`config.mk`:
```
export PLATFORM = ihp-sg13g2
export DESIGN_NAME = uart_cmd_parser
export DESIGN_NICKNAME = d
export VERILOG_FILES = /design/src/rtl/uart_cmd_pkg.sv /design/src/rtl/uart_cmd_bank.sv /design/src/rtl/uart_cmd_parser.sv
export SDC_FILE = /design/constraint.sdc
export NUM_CORES = 1
export LEC_CHECK = 0
export BUFFER_PORTS_ARGS = -buffer_cell sg13g2_buf_2
export CAP_MARGIN = 40
export CELL_PAD_IN_SITES_DETAIL_PLACEMENT = 2
export CELL_PAD_IN_SITES_GLOBAL_PLACEMENT = 2
export CORE_UTILIZATION = 30
export DETAILED_ROUTE_END_ITERATION = 12
export GPL_TIMING_DRIVEN = 1
export PLACE_DENSITY = 0.73
export SLEW_MARGIN = 5
export SYNTH_ARGS = -nofsm -noshare
export SYNTH_HDL_FRONTEND = slang
export SYNTH_SLANG_ARGS = --single-unit
```
`constraint.sdc`:
```
create_clock -name clk -period 8.4 [get_ports clk]
set_input_delay 0.84 -clock clk [delete_from_list [all_inputs] [get_ports clk]]
set_output_delay 0.84 -clock clk [all_outputs]
set_load 0.01 [all_outputs]
```
`src/rtl/uart_cmd_pkg.sv`:
```
// Shared definitions for the UART configuration-command parser:
// FSM encoding, rejection codes, default frame markers and the checksum step.
package uart_cmd_pkg;

   typedef enum logic [2:0] {
      ST_IDLE   = 3'd0,
      ST_CHAN   = 3'd1,
      ST_ADDER  = 3'd2,
      ST_AMPL   = 3'd3,
      ST_CSUM   = 3'd4,
      ST_EOM    = 3'd5,
      ST_COMMIT = 3'd6
   } state_t;

   localparam logic [2:0] ERR_NONE    = 3'd0;
   localparam logic [2:0] ERR_EOM     = 3'd1;
   localparam logic [2:0] ERR_CSUM    = 3'd2;
   localparam logic [2:0] ERR_CHAN    = 3'd3;
   localparam logic [2:0] ERR_LINE    = 3'd4;
   localparam logic [2:0] ERR_TIMEOUT = 3'd5;

   localparam logic [7:0] DEFAULT_SOM = 8'd153;
   localparam logic [7:0] DEFAULT_EOM = 8'd235;

   function automatic logic [7:0] csum_step(input logic [7:0] i_acc, input logic [7:0] i_byte);
      return i_acc ^ i_byte;
   endfunction

endpackage

```
`src/rtl/uart_cmd_bank.sv`:
```
// Live per-channel DDS register bank; one write port, flattened outputs and
// a registered one-cycle update strobe on the written channel.
module uart_cmd_bank
   import uart_cmd_pkg::*;
#(
   parameter int          NUM_CHANNELS = 4,
   parameter int          ADDER_WIDTH  = 32,
   parameter int          AMPL_WIDTH   = 32,
   parameter logic [31:0] RESET_ADDER  = 32'd1000000,
   parameter logic [31:0] RESET_AMPL   = 32'd1000000
) (
   input  logic                                 clk,
   input  logic                                 rst,
   input  logic                                 i_wr_en,
   input  logic [7:0]                           i_wr_chan,
   input  logic [ADDER_WIDTH-1:0]               i_wr_adder,
   input  logic [AMPL_WIDTH-1:0]                i_wr_ampl,
   output logic [NUM_CHANNELS*ADDER_WIDTH-1:0]  o_adder_bus,
   output logic [NUM_CHANNELS*AMPL_WIDTH-1:0]   o_amplitude_bus,
   output logic [NUM_CHANNELS-1:0]              o_update_strobe
);

   logic [NUM_CHANNELS*ADDER_WIDTH-1:0] r_adder_bus;
   logic [NUM_CHANNELS*AMPL_WIDTH-1:0]  r_ampl_bus;
   logic [NUM_CHANNELS-1:0]             r_strobe;

   // bank storage and strobe, written only by a validated commit
   always_ff @(posedge clk or posedge rst) begin
      if (rst) begin
         for (int k = 0; k < NUM_CHANNELS; k++) begin
            r_adder_bus[k*ADDER_WIDTH +: ADDER_WIDTH] <= ADDER_WIDTH'(RESET_ADDER);
            r_ampl_bus[k*AMPL_WIDTH +: AMPL_WIDTH]    <= AMPL_WIDTH'(RESET_AMPL);
         end
         r_strobe <= {NUM_CHANNELS{1'b0}};
      end else begin
         for (int k = 0; k < NUM_CHANNELS; k++) begin
            if (i_wr_en && (i_wr_chan == 8'(k))) begin
               r_adder_bus[k*ADDER_WIDTH +: ADDER_WIDTH] <= i_wr_adder;
               r_ampl_bus[k*AMPL_WIDTH +: AMPL_WIDTH]    <= i_wr_ampl;
               r_strobe[k]                               <= 1'b1;
            end else begin
               r_strobe[k] <= 1'b0;
            end
         end
      end
   end

   assign o_adder_bus     = r_adder_bus;
   assign o_amplitude_bus = r_ampl_bus;
   assign o_update_strobe = r_strobe;

endmodule

```
`src/rtl/uart_cmd_parser.sv`:
```
// Parses SOM/channel/adder/amplitude/[checksum]/EOM frames from the UART RX
// byte stream and commits validated frames atomically into the channel bank.
module uart_cmd_parser
   import uart_cmd_pkg::*;
#(
   parameter int          NUM_CHANNELS   = 4,
   parameter int          ADDER_WIDTH    = 32,
   parameter int          AMPL_WIDTH     = 32,
   parameter logic [7:0]  SOM_BYTE       = DEFAULT_SOM,
   parameter logic [7:0]  EOM_BYTE       = DEFAULT_EOM,
   parameter bit          CHECKSUM_EN    = 1'b1,
   parameter int          TIMEOUT_CYCLES = 50000,
   parameter logic [31:0] RESET_ADDER    = 32'd1000000,
   parameter logic [31:0] RESET_AMPL     = 32'd1000000
) (
   input  logic                                 clk,
   input  logic                                 rst,
   input  logic [7:0]                           from_uart_data,
   input  logic                                 from_uart_valid,
   input  logic                                 from_uart_error,
   output logic                                 from_uart_ready,
   output logic [NUM_CHANNELS*ADDER_WIDTH-1:0]  adder_bus,
   output logic [NUM_CHANNELS*AMPL_WIDTH-1:0]   amplitude_bus,
   output logic [NUM_CHANNELS-1:0]              update_strobe,
   output logic                                 frame_error,
   output logic [2:0]                           error_code,
   output logic [15:0]                          error_count
);

   localparam int               ADDER_BYTES = ADDER_WIDTH / 8;
   localparam int               AMPL_BYTES  = AMPL_WIDTH / 8;
   localparam int               TMO_W       = $clog2(TIMEOUT_CYCLES) + 1;
   localparam logic [TMO_W-1:0] TMO_HIT     = TMO_W'(TIMEOUT_CYCLES - 2);
   localparam logic [2:0]       ADDER_LAST  = 3'(ADDER_BYTES - 1);
   localparam logic [2:0]       AMPL_LAST   = 3'(AMPL_BYTES - 1);

   state_t                 r_state;
   logic [7:0]             r_chan;
   logic [7:0]             r_csum;
   logic [7:0]             r_rx_csum;
   logic [2:0]             r_cnt;
   logic [ADDER_WIDTH-1:0] r_adder_sh;
   logic [AMPL_WIDTH-1:0]  r_ampl_sh;
   logic [TMO_W-1:0]       r_tmo;
   logic                   r_wr_en;
   logic                   r_frame_error;
   logic [2:0]             r_error_code;
   logic [15:0]            r_error_count;

   logic                   w_accept;
   logic                   w_in_frame;
   logic                   w_reject;
   logic [2:0]             w_reject_code;

   assign from_uart_ready = (r_state != ST_COMMIT);
   assign w_accept        = from_uart_valid && from_uart_ready;
   assign w_in_frame      = (r_state != ST_IDLE) && (r_state != ST_COMMIT);

   // rejection decision; line error beats the EOM checks, timeout only on idle cycles
   always_comb begin
      w_reject      = 1'b0;
      w_reject_code = ERR_NONE;
      if (w_in_frame && w_accept && from_uart_error) begin
         w_reject      = 1'b1;
         w_reject_code = ERR_LINE;
      end else if (w_in_frame && w_accept && (r_state == ST_EOM)) begin
         if (from_uart_data != EOM_BYTE) begin
            w_reject      = 1'b1;
            w_reject_code = ERR_EOM;
         end else if (CHECKSUM_EN && (r_csum != r_rx_csum)) begin
            w_reject      = 1'b1;
            w_reject_code = ERR_CSUM;
         end else if ({1'b0, r_chan} >= 9'(NUM_CHANNELS)) begin
            w_reject      = 1'b1;
            w_reject_code = ERR_CHAN;
         end else begin
            w_reject      = 1'b0;
            w_reject_code = ERR_NONE;
         end
      end else if (w_in_frame && !w_accept && (r_tmo == TMO_HIT)) begin
         w_reject      = 1'b1;
         w_reject_code = ERR_TIMEOUT;
      end else begin
         w_reject      = 1'b0;
         w_reject_code = ERR_NONE;
      end
   end

   // frame FSM with shadow registers, timeout counter and error reporting
   always_ff @(posedge clk or posedge rst) begin
      if (rst) begin
         r_state       <= ST_IDLE;
         r_chan        <= 8'd0;
         r_csum        <= 8'd0;
         r_rx_csum     <= 8'd0;
         r_cnt         <= 3'd0;
         r_adder_sh    <= {ADDER_WIDTH{1'b0}};
         r_ampl_sh     <= {AMPL_WIDTH{1'b0}};
         r_tmo         <= {TMO_W{1'b0}};
         r_wr_en       <= 1'b0;
         r_frame_error <= 1'b0;
         r_error_code  <= ERR_NONE;
         r_error_count <= 16'd0;
      end else begin
         r_frame_error <= 1'b0;
         r_wr_en       <= 1'b0;
         if (w_reject) begin
            r_state       <= ST_IDLE;
            r_tmo         <= {TMO_W{1'b0}};
            r_frame_error <= 1'b1;
            r_error_code  <= w_reject_code;
            if (r_error_count != 16'hFFFF) begin
               r_error_count <= r_error_count + 16'd1;
            end
         end else if (r_state == ST_COMMIT) begin
            // shadows stay stable until the next frame's adder bytes, so the bank reads them directly
            r_wr_en <= 1'b1;
            r_state <= ST_IDLE;
         end else if (w_accept) begin
            r_tmo <= {TMO_W{1'b0}};
            case (r_state)
               ST_IDLE: begin
                  if (!from_uart_error && (from_uart_data == SOM_BYTE)) begin
                     r_state <= ST_CHAN;
                  end
               end
               ST_CHAN: begin
                  r_chan  <= from_uart_data;
                  r_csum  <= from_uart_data;
                  r_cnt   <= 3'd0;
                  r_state <= ST_ADDER;
               end
               ST_ADDER: begin
                  r_adder_sh <= (r_adder_sh << 8) | ADDER_WIDTH'(from_uart_data);
                  r_csum     <= csum_step(r_csum, from_uart_data);
                  if (r_cnt == ADDER_LAST) begin
                     r_cnt   <= 3'd0;
                     r_state <= ST_AMPL;
                  end else begin
                     r_cnt <= r_cnt + 3'd1;
                  end
               end
               ST_AMPL: begin
                  r_ampl_sh <= (r_ampl_sh << 8) | AMPL_WIDTH'(from_uart_data);
                  r_csum    <= csum_step(r_csum, from_uart_data);
                  if (r_cnt == AMPL_LAST) begin
                     r_cnt   <= 3'd0;
                     r_state <= CHECKSUM_EN ? ST_CSUM : ST_EOM;
                  end else begin
                     r_cnt <= r_cnt + 3'd1;
                  end
               end
               ST_CSUM: begin
                  r_rx_csum <= from_uart_data;
                  r_state   <= ST_EOM;
               end
               ST_EOM: begin
                  r_state <= ST_COMMIT;
               end
               default: begin
                  r_state <= ST_IDLE;
               end
            endcase
         end else if (w_in_frame) begin
            r_tmo <= r_tmo + TMO_W'(1);
         end else begin
            r_tmo <= {TMO_W{1'b0}};
         end
      end
   end

   uart_cmd_bank #(
      .NUM_CHANNELS (NUM_CHANNELS),
      .ADDER_WIDTH  (ADDER_WIDTH),
      .AMPL_WIDTH   (AMPL_WIDTH),
      .RESET_ADDER  (RESET_ADDER),
      .RESET_AMPL   (RESET_AMPL)
   ) u_bank (
      .clk             (clk),
      .rst             (rst),
      .i_wr_en         (r_wr_en),
      .i_wr_chan       (r_chan),
      .i_wr_adder      (r_adder_sh),
      .i_wr_ampl       (r_ampl_sh),
      .o_adder_bus     (adder_bus),
      .o_amplitude_bus (amplitude_bus),
      .o_update_strobe (update_strobe)
   );

   assign frame_error = r_frame_error;
   assign error_code  = r_error_code;
   assign error_count = r_error_count;

endmodule

```
Word-level counts from Yosys, hierarchy flattened

Index checks and enable logic that the tools add are counted.

Register bits: 392
Input bits: 12
Output and inout port bits: 281
Logic and storage cells: 110

$add $sub $neg: 3
Order comparisons: 1
Equal/unequal tests: 20
Multiplexer cells: 33
Bitwise logic cells: 5
Reductions and logical operators: 27

Operator list:

| cell                                                   | number |
|---|---|
| two-way mux 17 bit                                     | 4 |
| bitwise OR 32 x 8 -> 32 bit                            | 2 |
| two-way mux 3 bit                                      | 10 |
| AND reduction 4 bit                                    | 6 |
| case mux 3 bit (6 select lines)                        | 1 |
| adder 17 x 1 -> 17 bit (second input constant)         | 1 |
| equality test 17 x 16 -> 1 bit (second input constant) | 1 |
| adder 16 x 1 -> 16 bit (second input constant)         | 1 |
| equality test 8 x 2 -> 1 bit (second input constant)   | 2 |
| inequality test 16 bit (second input constant)         | 1 |
| case mux 8 bit (2 select lines)                        | 1 |
| two-way mux 1 bit                                      | 13 |
| logical AND 1 bit                                      | 12 |
| inequality test 4 bit (second input constant)          | 3 |
| equality test 3 x 2 -> 1 bit (second input constant)   | 3 |
| equality test 3 bit (second input constant)            | 3 |
| equality test 8 x 1 -> 1 bit (second input constant)   | 1 |
| equality test 8 bit (second input constant)            | 1 |
| >= comparator 8 x 3 -> 1 bit (second input constant)   | 1 |
| zero test 8 bit                                        | 1 |
| inequality test 8 bit                                  | 1 |
| inequality test 8 bit (second input constant)          | 1 |
| bitwise XOR 8 bit                                      | 1 |
| two-way mux 2 bit                                      | 3 |
| 12 further kinds                                       | 15 |

Longest topological paths before layout

Gate-level depths: netlist of run 1.

Depth after elaboration: 10
Depth in mapped cells: 9
Gate-level depth less buffers: 8

Hierarchy

Synthesis of run 1 repeated with hierarchy kept, for this count alone.

Cells, all modules: 1112
Area total of the unflattened synthesis: 29313.4 um^2

Modules (own cells, without submodules):

| module          | times used | cells each | area each (um^2) | seq. area each (um^2) |
|---|---|---|---|---|
| uart_cmd_bank   | 1          | 631        | 18537.7          | 12737.1 |
| uart_cmd_parser | 1          | 481        | 10775.7          | 6466.5 |

Least setup slack after synthesis of run 1

Ideal clock, no wire load.

Path kind: input port to flip-flop
Start point: input port from_uart_data[4]
End point: register r_cnt[0]
Setup time: 130 ps
Arrival time: 1846 ps
Data required time: 8270 ps
Slack: 6425 ps
Stages on the path: 9
Buffers on the path: 3
Cell sequence: buf_4 -> nand2b_1 -> nor4_2 -> nand4_1 -> a221oi_1 -> buf_8 -> buf_16 -> nand4_1 -> o21ai_1

Longest elaborated chain between the ends: 6

Ends and longest elaborated chain:

| item                                 | line                   | RTL |
|---|---|---|
| from (decl)                          | uart_cmd_parser.sv:18  | `input logic [7:0] from_uart_data,` |
| inequality test 8 bit                | uart_cmd_parser.sv:67  | `if (from_uart_data != EOM_BYTE) begin` |
| two-way mux 1 bit                    | uart_cmd_parser.sv:67  |  |
| two-way mux 1 bit                    | uart_cmd_parser.sv:66  | `end else if (w_in_frame && w_accept && (r_state == ST_EOM)) begin` |
| two-way mux 1 bit                    | uart_cmd_parser.sv:63  | `if (w_in_frame && w_accept && from_uart_error) begin` |
| NOT 1 bit (no source line)           | n/a                    |  |
| AND reduction 4 bit (no source line) | n/a                    |  |
| to (signal assigned)                 | uart_cmd_parser.sv:140 | `r_cnt <= r_cnt + 3'd1;` |
| to (signal assigned)                 | uart_cmd_parser.sv:150 | `r_cnt <= r_cnt + 3'd1;` |
| to (decl)                            | uart_cmd_parser.sv:41  | `logic [2:0] r_cnt;` |

No other way between the ends.
A chain may end at the register's enable or synchronous reset.

Final worst setup path of run 1

Start point: input port from_uart_valid
End point: register r_ampl_sh[31]

Longest elaborated chain between the ends: 9
Elaborated cells on any way between the ends: 12
Those cells by class: mux: 3; bitwise: 1; reduce/logical: 8

Ends and longest elaborated chain:

| item                                     | line                   | RTL |
|---|---|---|
| from (decl)                              | uart_cmd_parser.sv:19  | `input logic from_uart_valid,` |
| logical AND 1 bit (*)                    | uart_cmd_parser.sv:56  | `assign w_accept = from_uart_valid && from_uart_ready;` |
| zero test 1 bit                          | uart_cmd_parser.sv:80  | `end else if (w_in_frame && !w_accept && (r_tmo == TMO_HIT)) begin` |
| logical AND 1 bit (2 in series)          | uart_cmd_parser.sv:80  |  |
| two-way mux 1 bit                        | uart_cmd_parser.sv:80  |  |
| two-way mux 1 bit                        | uart_cmd_parser.sv:66  |  |
| two-way mux 1 bit                        | uart_cmd_parser.sv:63  |  |
| NOT 1 bit (no source line)               | n/a                    |  |
| AND reduction 4 bit (no source line) (*) | n/a                    |  |
| to (signal assigned)                     | uart_cmd_parser.sv:98  | `r_ampl_sh <= {AMPL_WIDTH{1'b0}};` |
| to (signal assigned)                     | uart_cmd_parser.sv:144 | `r_ampl_sh <= (r_ampl_sh << 8) \| AMPL_WIDTH'(from_uart_data);` |
| to (decl)                                | uart_cmd_parser.sv:43  | `logic [AMPL_WIDTH-1:0] r_ampl_sh;` |

Mark *: on every way between the ends. The rest lies on a longest branch, timed or not.

==> metrics, run 1 <==
min Tclk post-route=2.630 ns; crit-path cells=buf_2 -> inv_1 -> nor2_1 -> nand2_1 -> nor2_1 -> buf_1 -> buf_1 -> buf_1 -> buf_1 -> mux2_1; Antenna Nets Post-Route=0; root buffer cell=buf_16; # fillers=5,944; Final TNS setup=0 ns; DRC=0; yosys warns=1; Ports=293; GRT overflow=0; worst r2r src=r_chan[5]; nets@finish=1,595; WS Path Type=input pin to flop; Starting Density=30.52%; most frequent CP cell=buf_1; CTS Buf Count=58; clock insertion delay at the later pin of the skew report=0.29 ns; Post-CTS Repair Setup Buffers=0; fmax=0.3802 GHz; largest net degree at the start of global routing=9; Leak Pwr=4008 nW; status=finished clean; GP Congestion=0.5669; multiplexer area fraction after synthesis=17.50%; GR Util All Layers=7.368%; Finished Cell Area=34,620 sq um; hold_buf cts=0; Post-DP Area=31,670 sq um; first-pass GRT wire length=100,500 microns; clk sink count=392; Seq/Total Area, Yosys=66.17%; Worst Hold Launch=u_bank.o_amplitude_bus[112]; final setup fails=0; crit start category=input pin; CP peak stage delay=0.33 ns; Compound-Gate Fraction of Synth Area=3.494%; critical path peak fanout=8; Setup crit end kind=flop; Simple-Gate Fraction of Synth Area=6.470%; routed wire length per instance=43.40 microns; GR Metal4 Demand/Resource=0%; Final Skew=0.01703 ns; DRT iter0 DRCs=409; via density per instance=6.363; Final Hold Fails=0; HP Class=flop to flop; vias in the first global route=11,610; H-tree levels=3; Worst Setup SP=from_uart_valid; DR pass1 iterations=4; Slew @ Worst Pin=0.8785 ns; wl on Metal2=35,380 microns; core area=95,090 sq um; max-fanout violation count=0; main combinational cell family by area after synthesis=multiplexers; final wirelength=68,920 microns; die area=119,700 sq um; pins over their slew limit=0; Clock Pin Slew Worst Setup and Hold Paths=0.02 ns; Mapped Nets=1,200; initial antenna violation count=0; Metal3 routed WL=33,430 microns; GR Util Metal3=12.82%; RSZ-0062 raised after global routing=false; crit-path leading delay family=buffers and inverters; Mapped Avg Cell Area=24.43 sq um; most frequent cells in the layout=392 x dfrbpq_1, 292 x buf_2, 280 x mux2_1; most common cell after layout, fill and taps aside=dfrbpq_1; Max-Cap Viols=0; synthesis-to-finish area growth=19.28%; part of the cycle the worst path needs=31.31%; Worst Path Buf+Inv=6; clock buffer depth=3; Syn Inst Count=1,188; # diodes=0; std cell rows=81; Peak VDD IR=2.636 mV; Distinct cells, synth=36; busiest layer in global routing=Metal2; Top FF cell, synth=dfrbpq_1; global routing Metal2 resource utilization=16.99%; critical path arrival=2.79 ns; slowest stage cell, crit path=nor2_1; Worst Path Required=8.56 ns; CTS resizes=0; Synth Register Bits=392; Chip Width=346.0 microns; CTS tree=built; area of the mapped netlist=29,020 sq um; tapcell count=0; xor/xnor share of the synthesized area=1.600%; Port Buffers=292; Die Height=346.0 microns; ratio of cells with drive above 1 in the final layout=23.30%; routed via count=10,110; Worst slew margin=64.96%; hpwl dp=53,710 microns; Cell Pwr Density=153.1 nW/um^2; DR WL Metal4=105 microns
==> where the power goes <==
part           switching (mW)  internal, mW
clock                   0.567          1.12
sequential              0.234          2.91
combinational           0.246         0.219
==> worst paths after layout <==
path	cells after the start	slack, ns	to
worst max-delay path	10	5.77	r_ampl_sh[31]
worst min-delay path	2	0.28	u_bank.o_amplitude_bus[112]
worst max register to register	8	6.19	u_bank.o_adder_bus[40]
worst min register to register	2	0.28	u_bank.o_amplitude_bus[112]
max in group asynchronous	8	6.10	r_adder_sh[15]
min in group asynchronous	2	0.87	u_bank.o_amplitude_bus[37]
==> cells by family (layout without fill, tap and decap cells) <==
| logic type | Yosys count | count (layout) |
|---|---|---|
| compound gates | 108 | 108 |
| xor+xnor | 32 | 32 |
| buf+inv | 165 | 565 |
| flops | 392 | 392 |
| mux | 280 | 280 |
| simple gates | 211 | 211 |
==> Yosys cell counts (3+ instances only) <==
cell / instances / area [sq um]
nand3_1: 12 / 108.9
mux2_1: 280 / 5080
buf_8: 9 / 212.3
and2_1: 3 / 27.22
a21oi_1: 12 / 108.9
xnor2_1: 6 / 87.09
nand2b_1: 9 / 81.65
buf_1: 37 / 268.5
nor2_1: 17 / 123.4
buf_4: 11 / 159.7
or3_1: 4 / 50.80
buf_2: 27 / 244.9
and3_1: 5 / 63.50
xor2_1: 26 / 377.4
nor3_1: 18 / 163.3
a22oi_1: 4 / 43.39
nand2_1: 99 / 718.5
nand4_1: 6 / 65.32
nor4_2: 5 / 108.9
a21o_1: 6 / 76.20
nor4_1: 7 / 76.20
dfrbpq_1: 392 / 19200
inv_4: 3 / 32.66
or2_1: 8 / 72.58
inv_1: 77 / 419.1
o21ai_1: 85 / 771.1
nor2b_1: 6 / 54.43
or4_1: 4 / 58.06
==> per-stage QoR <==
stage	cells	utilization [%]	total power, mW	setup WS [ns]	hold slack, ns
floorplan	1188	-	3.420	0.7574	0.2564
global placement	1523	33.31	3.616	5.597	0.2684
detailed placement	1523	33.31	3.642	5.478	0.2705
CTS	1588	36.41	5.332	5.800	0.2840
global route	1588	36.41	5.471	5.640	0.2957
finish	1588	36.41	5.300	5.770	0.2825
==> metal layers <==
| layer | share of wire (%) | up-vias |
|---|---|---|
| Metal1 | - | 5145 |
| Metal5 | 0.020 | - |
| Metal3 | 48 | 24 |
| Metal4 | 0.15 | 2 |
| Metal2 | 51 | 4934 |
==> registers in the layout, indices dropped and copies added, names as in the netlist, 3 cells and up <==
signal	count
u_bank.o_update_strobe	4
u_bank.o_adder_bus	128
r_state	3
error_code	3
r_rx_csum	8
r_chan	8
r_tmo	17
u_bank.o_amplitude_bus	128
r_ampl_sh	32
r_cnt	3
r_csum	8
error_count	16
r_adder_sh	32
==> tightest hold or removal path, cell delays in order (launching register included) <==
cell and delay, ns:
dfrbpq_1 0.17, nand2_1 0.04, o21ai_1 0.04
==> cell type report <==
| class | instances | area [sq um] | area share (%) |
|---|---|---|---|
| clock buffer | 65 | 2948 | 8.517 |
| inverter | 80 | 451.8 | 1.305 |
| multi-input combinational | 631 | 8437 | 24.37 |
| sequential | 392 | 19200 | 55.47 |
| timing repair buffer | 420 | 3578 | 10.34 |
Power figures use the tool's default switching activity.
==> inputs of run 2 (changes only) <==
Settings changed: ABC_AREA set to 1, PLACE_DENSITY 0.73 to 0.8.
Clock period 8.4 ns to 2.2 ns, I/O delays scaled along.
==> metrics, run 2 <==
min Tclk post-route=2.039 ns; Final Skew=0.01357 ns; HP Class=input pin to async pin; crit start category=flop; Final TNS setup=0 ns; DRT iter0 DRCs=605; H-tree levels=3; most frequent cell after synthesis=nand2_1; Port Buffers=292; RSZ-0062 raised after global routing=false; status=finished clean; end-of-flow core utilization=36.78%; Mapped Avg Cell Area=18.10 sq um; routed via count=12,620; Synth Register Bits=392; initial antenna violation count=0; Mapped Nets=1,620; Antenna Nets Post-Route=0; setup ws final=0.1610 ns; top cells by area, synth=dfrbpq_1 66%, o21ai_1 11%, nand2_1 10%, inv_1 3.2%, buf_1 1.8%; crit-path cells=nand2_2 -> nor3_2 -> nand4_1 -> buf_2 -> nor3_2 -> nand3_1 -> nor3_2 -> nand3_1 -> buf_1 -> buf_1 -> nand3_1 -> nand2_2; ratio of cells with drive above 1 in the final layout=19.91%; std cell rows=82; fmax=0.4904 GHz; CP peak stage delay=0.25 ns; DRC=0; pre-CTS WS=0.07285 ns; core area=96,410 sq um; Setup crit end kind=flop; GP Congestion=0.5686; vias in the first global route=14,010; WS Path Type=flop to flop; routed wire length per instance=36.49 microns; # fillers=6,384; nets@finish=2,091; Distinct cells, synth=25; critical path arrival=2.21 ns; Final Hold Fails=0; Worst Path Buf+Inv=3; clock power share=31.5%; Sequential Power Share=56.9%; critical path peak fanout=8; Post-synth top cells=409 x nand2_1, 392 x dfrbpq_1, 359 x o21ai_1; part of the cycle the worst path needs=92.68%; Max-Cap Viols=0; Net Sw Frac=21.51%; clock buffer depth=3; largest net degree at the start of global routing=9; hold_buf cts=0; Worst Path Required=2.37 ns; tapcell count=0; max-fanout violation count=0; Starting Density=30.19%; Internal Pwr Total=16.19 mW; Comb pwr share=11.6%; die area=120,000 sq um; pins over their slew limit=0; post-synth top area share=65.99%; yosys warns=1; via density per instance=6.055; Clock Pin Slew Worst Setup and Hold Paths=0.03 ns; area of the mapped netlist=29,100 sq um; Slew @ Worst Pin=0.4209 ns; Seq/Total Area, Yosys=65.99%; Top FF cell, synth=dfrbpq_1; Worst slew margin=83.21%; Leak Pwr=3981 nW; CTS tree=built; clock insertion delay at the later pin of the skew report=0.30 ns; crit-path leading delay family=simple AND/OR/NAND/NOR gates; area leader, netlist=dfrbpq_1; Peak VDD IR=10.66 mV; final setup fails=0; Syn Inst Count=1,608; hpwl dp=58,130 microns; slowest stage cell, crit path=dfrbpq_1; sw power=4.440 mW; most common cell after layout, fill and taps aside=nand2_1; Die Height=346.5 microns; DR pass1 iterations=4; most frequent cells in the layout=408 x nand2_1, 392 x dfrbpq_1, 359 x o21ai_1; GRT overflow=0; first-pass GRT wire length=113,600 microns; clk sink count=392; synthesis-to-finish area growth=21.83%; Cell Pwr Density=582.1 nW/um^2; final wirelength=76,050 microns; GR Util All Layers=8.144%; CTS Buf Count=58; Ports=293; root buffer cell=buf_16; Chip Width=346.5 microns; # diodes=0
[run 2: worst register-to-register path, stage delays in order (launching register included)]
cell      delay (ns)
dfrbpq_1        0.25
nand2_2         0.11
nor3_2          0.15
nand4_1         0.15
buf_2           0.12
nor3_2          0.13
nand3_1         0.20
nor3_2          0.16
nand3_1         0.17
buf_1           0.16
buf_1           0.17
nand3_1         0.08
nand2_2         0.06
[run 2: area by class of cell]
class	count	area [sq um]	area share [%]
inverter	173	950.7	2.681
multi-input combinational	945	8058	22.73
clock buffer	65	2948	8.315
timing repair buffer	509	4297	12.12
sequential	392	19200	54.16
[run 2: kinds of logic (layout without fill, tap and decap cells)]
| group | after synthesis | count (layout) | synth area share (%) |
|---|---|---|---|
| simple gates | 546 | 546 | 14.63 |
| flops | 392 | 392 | 65.99 |
| compound gates | 369 | 369 | 11.51 |
| buf+inv | 271 | 747 | 6.378 |
| xor+xnor | 30 | 30 | 1.496 |
[run 2: power groups by stage]
stage / combinational [mW] / clock, mW / sequential, mW
2_1_floorplan: 1.52 / 0 / 11.6
3_3_place_gp: 2.28 / 0 / 11.8
3_5_place_dp: 2.41 / 0 / 11.8
4_1_cts: 2.44 / 6.55 / 11.8
5_1_grt: 2.70 / 6.81 / 11.8
6_report: 2.40 / 6.51 / 11.7
[run 2: layer usage]
metal / up-vias / track usage [%] / routed length [microns]
Metal5: - / 0 / 0
Metal4: 0 / 0.03151 / 769
Metal3: 85 / 13.12 / 34090
Metal2: 6111 / 20.07 / 41180
Metal1: 6423 / - / -
[run 2: path summary, 6_finish.rpt]
check	depth (start not counted)	to	from	slack [ns]
max	12	error_count[8]	error_count[0]	0.16
min	3	r_ampl_sh[2]	rst	0.29
max reg2reg	12	error_count[8]	error_count[0]	0.16
min reg2reg	2	u_bank.o_adder_bus[18]	u_bank.o_adder_bus[18]	0.29
max in group asynchronous	6	u_bank.o_adder_bus[2]	rst	1.19
min in group clk	2	u_bank.o_adder_bus[18]	u_bank.o_adder_bus[18]	0.29
[run 2: through the flow]
stage / total power [mW] / std cells / hold WS, ns / area (sq um)
CTS: 20.74 / 2080 / 0.2413 / 35410
detailed placement: 14.22 / 2015 / 0.2828 / 32460
global route: 21.35 / 2084 / 0.2549 / 35460
floorplan: 13.09 / 1608 / 0.2667 / 29110
global placement: 14.06 / 2015 / 0.2770 / 32460
finish: 20.64 / 2084 / 0.2870 / 35460
[run 2: what timing repair did]
item	in CTS	in global routing
resized for setup	0	4
endpoints found under the setup margin	0	72
setup buffers	0	4
hold endpoints to repair	0	0
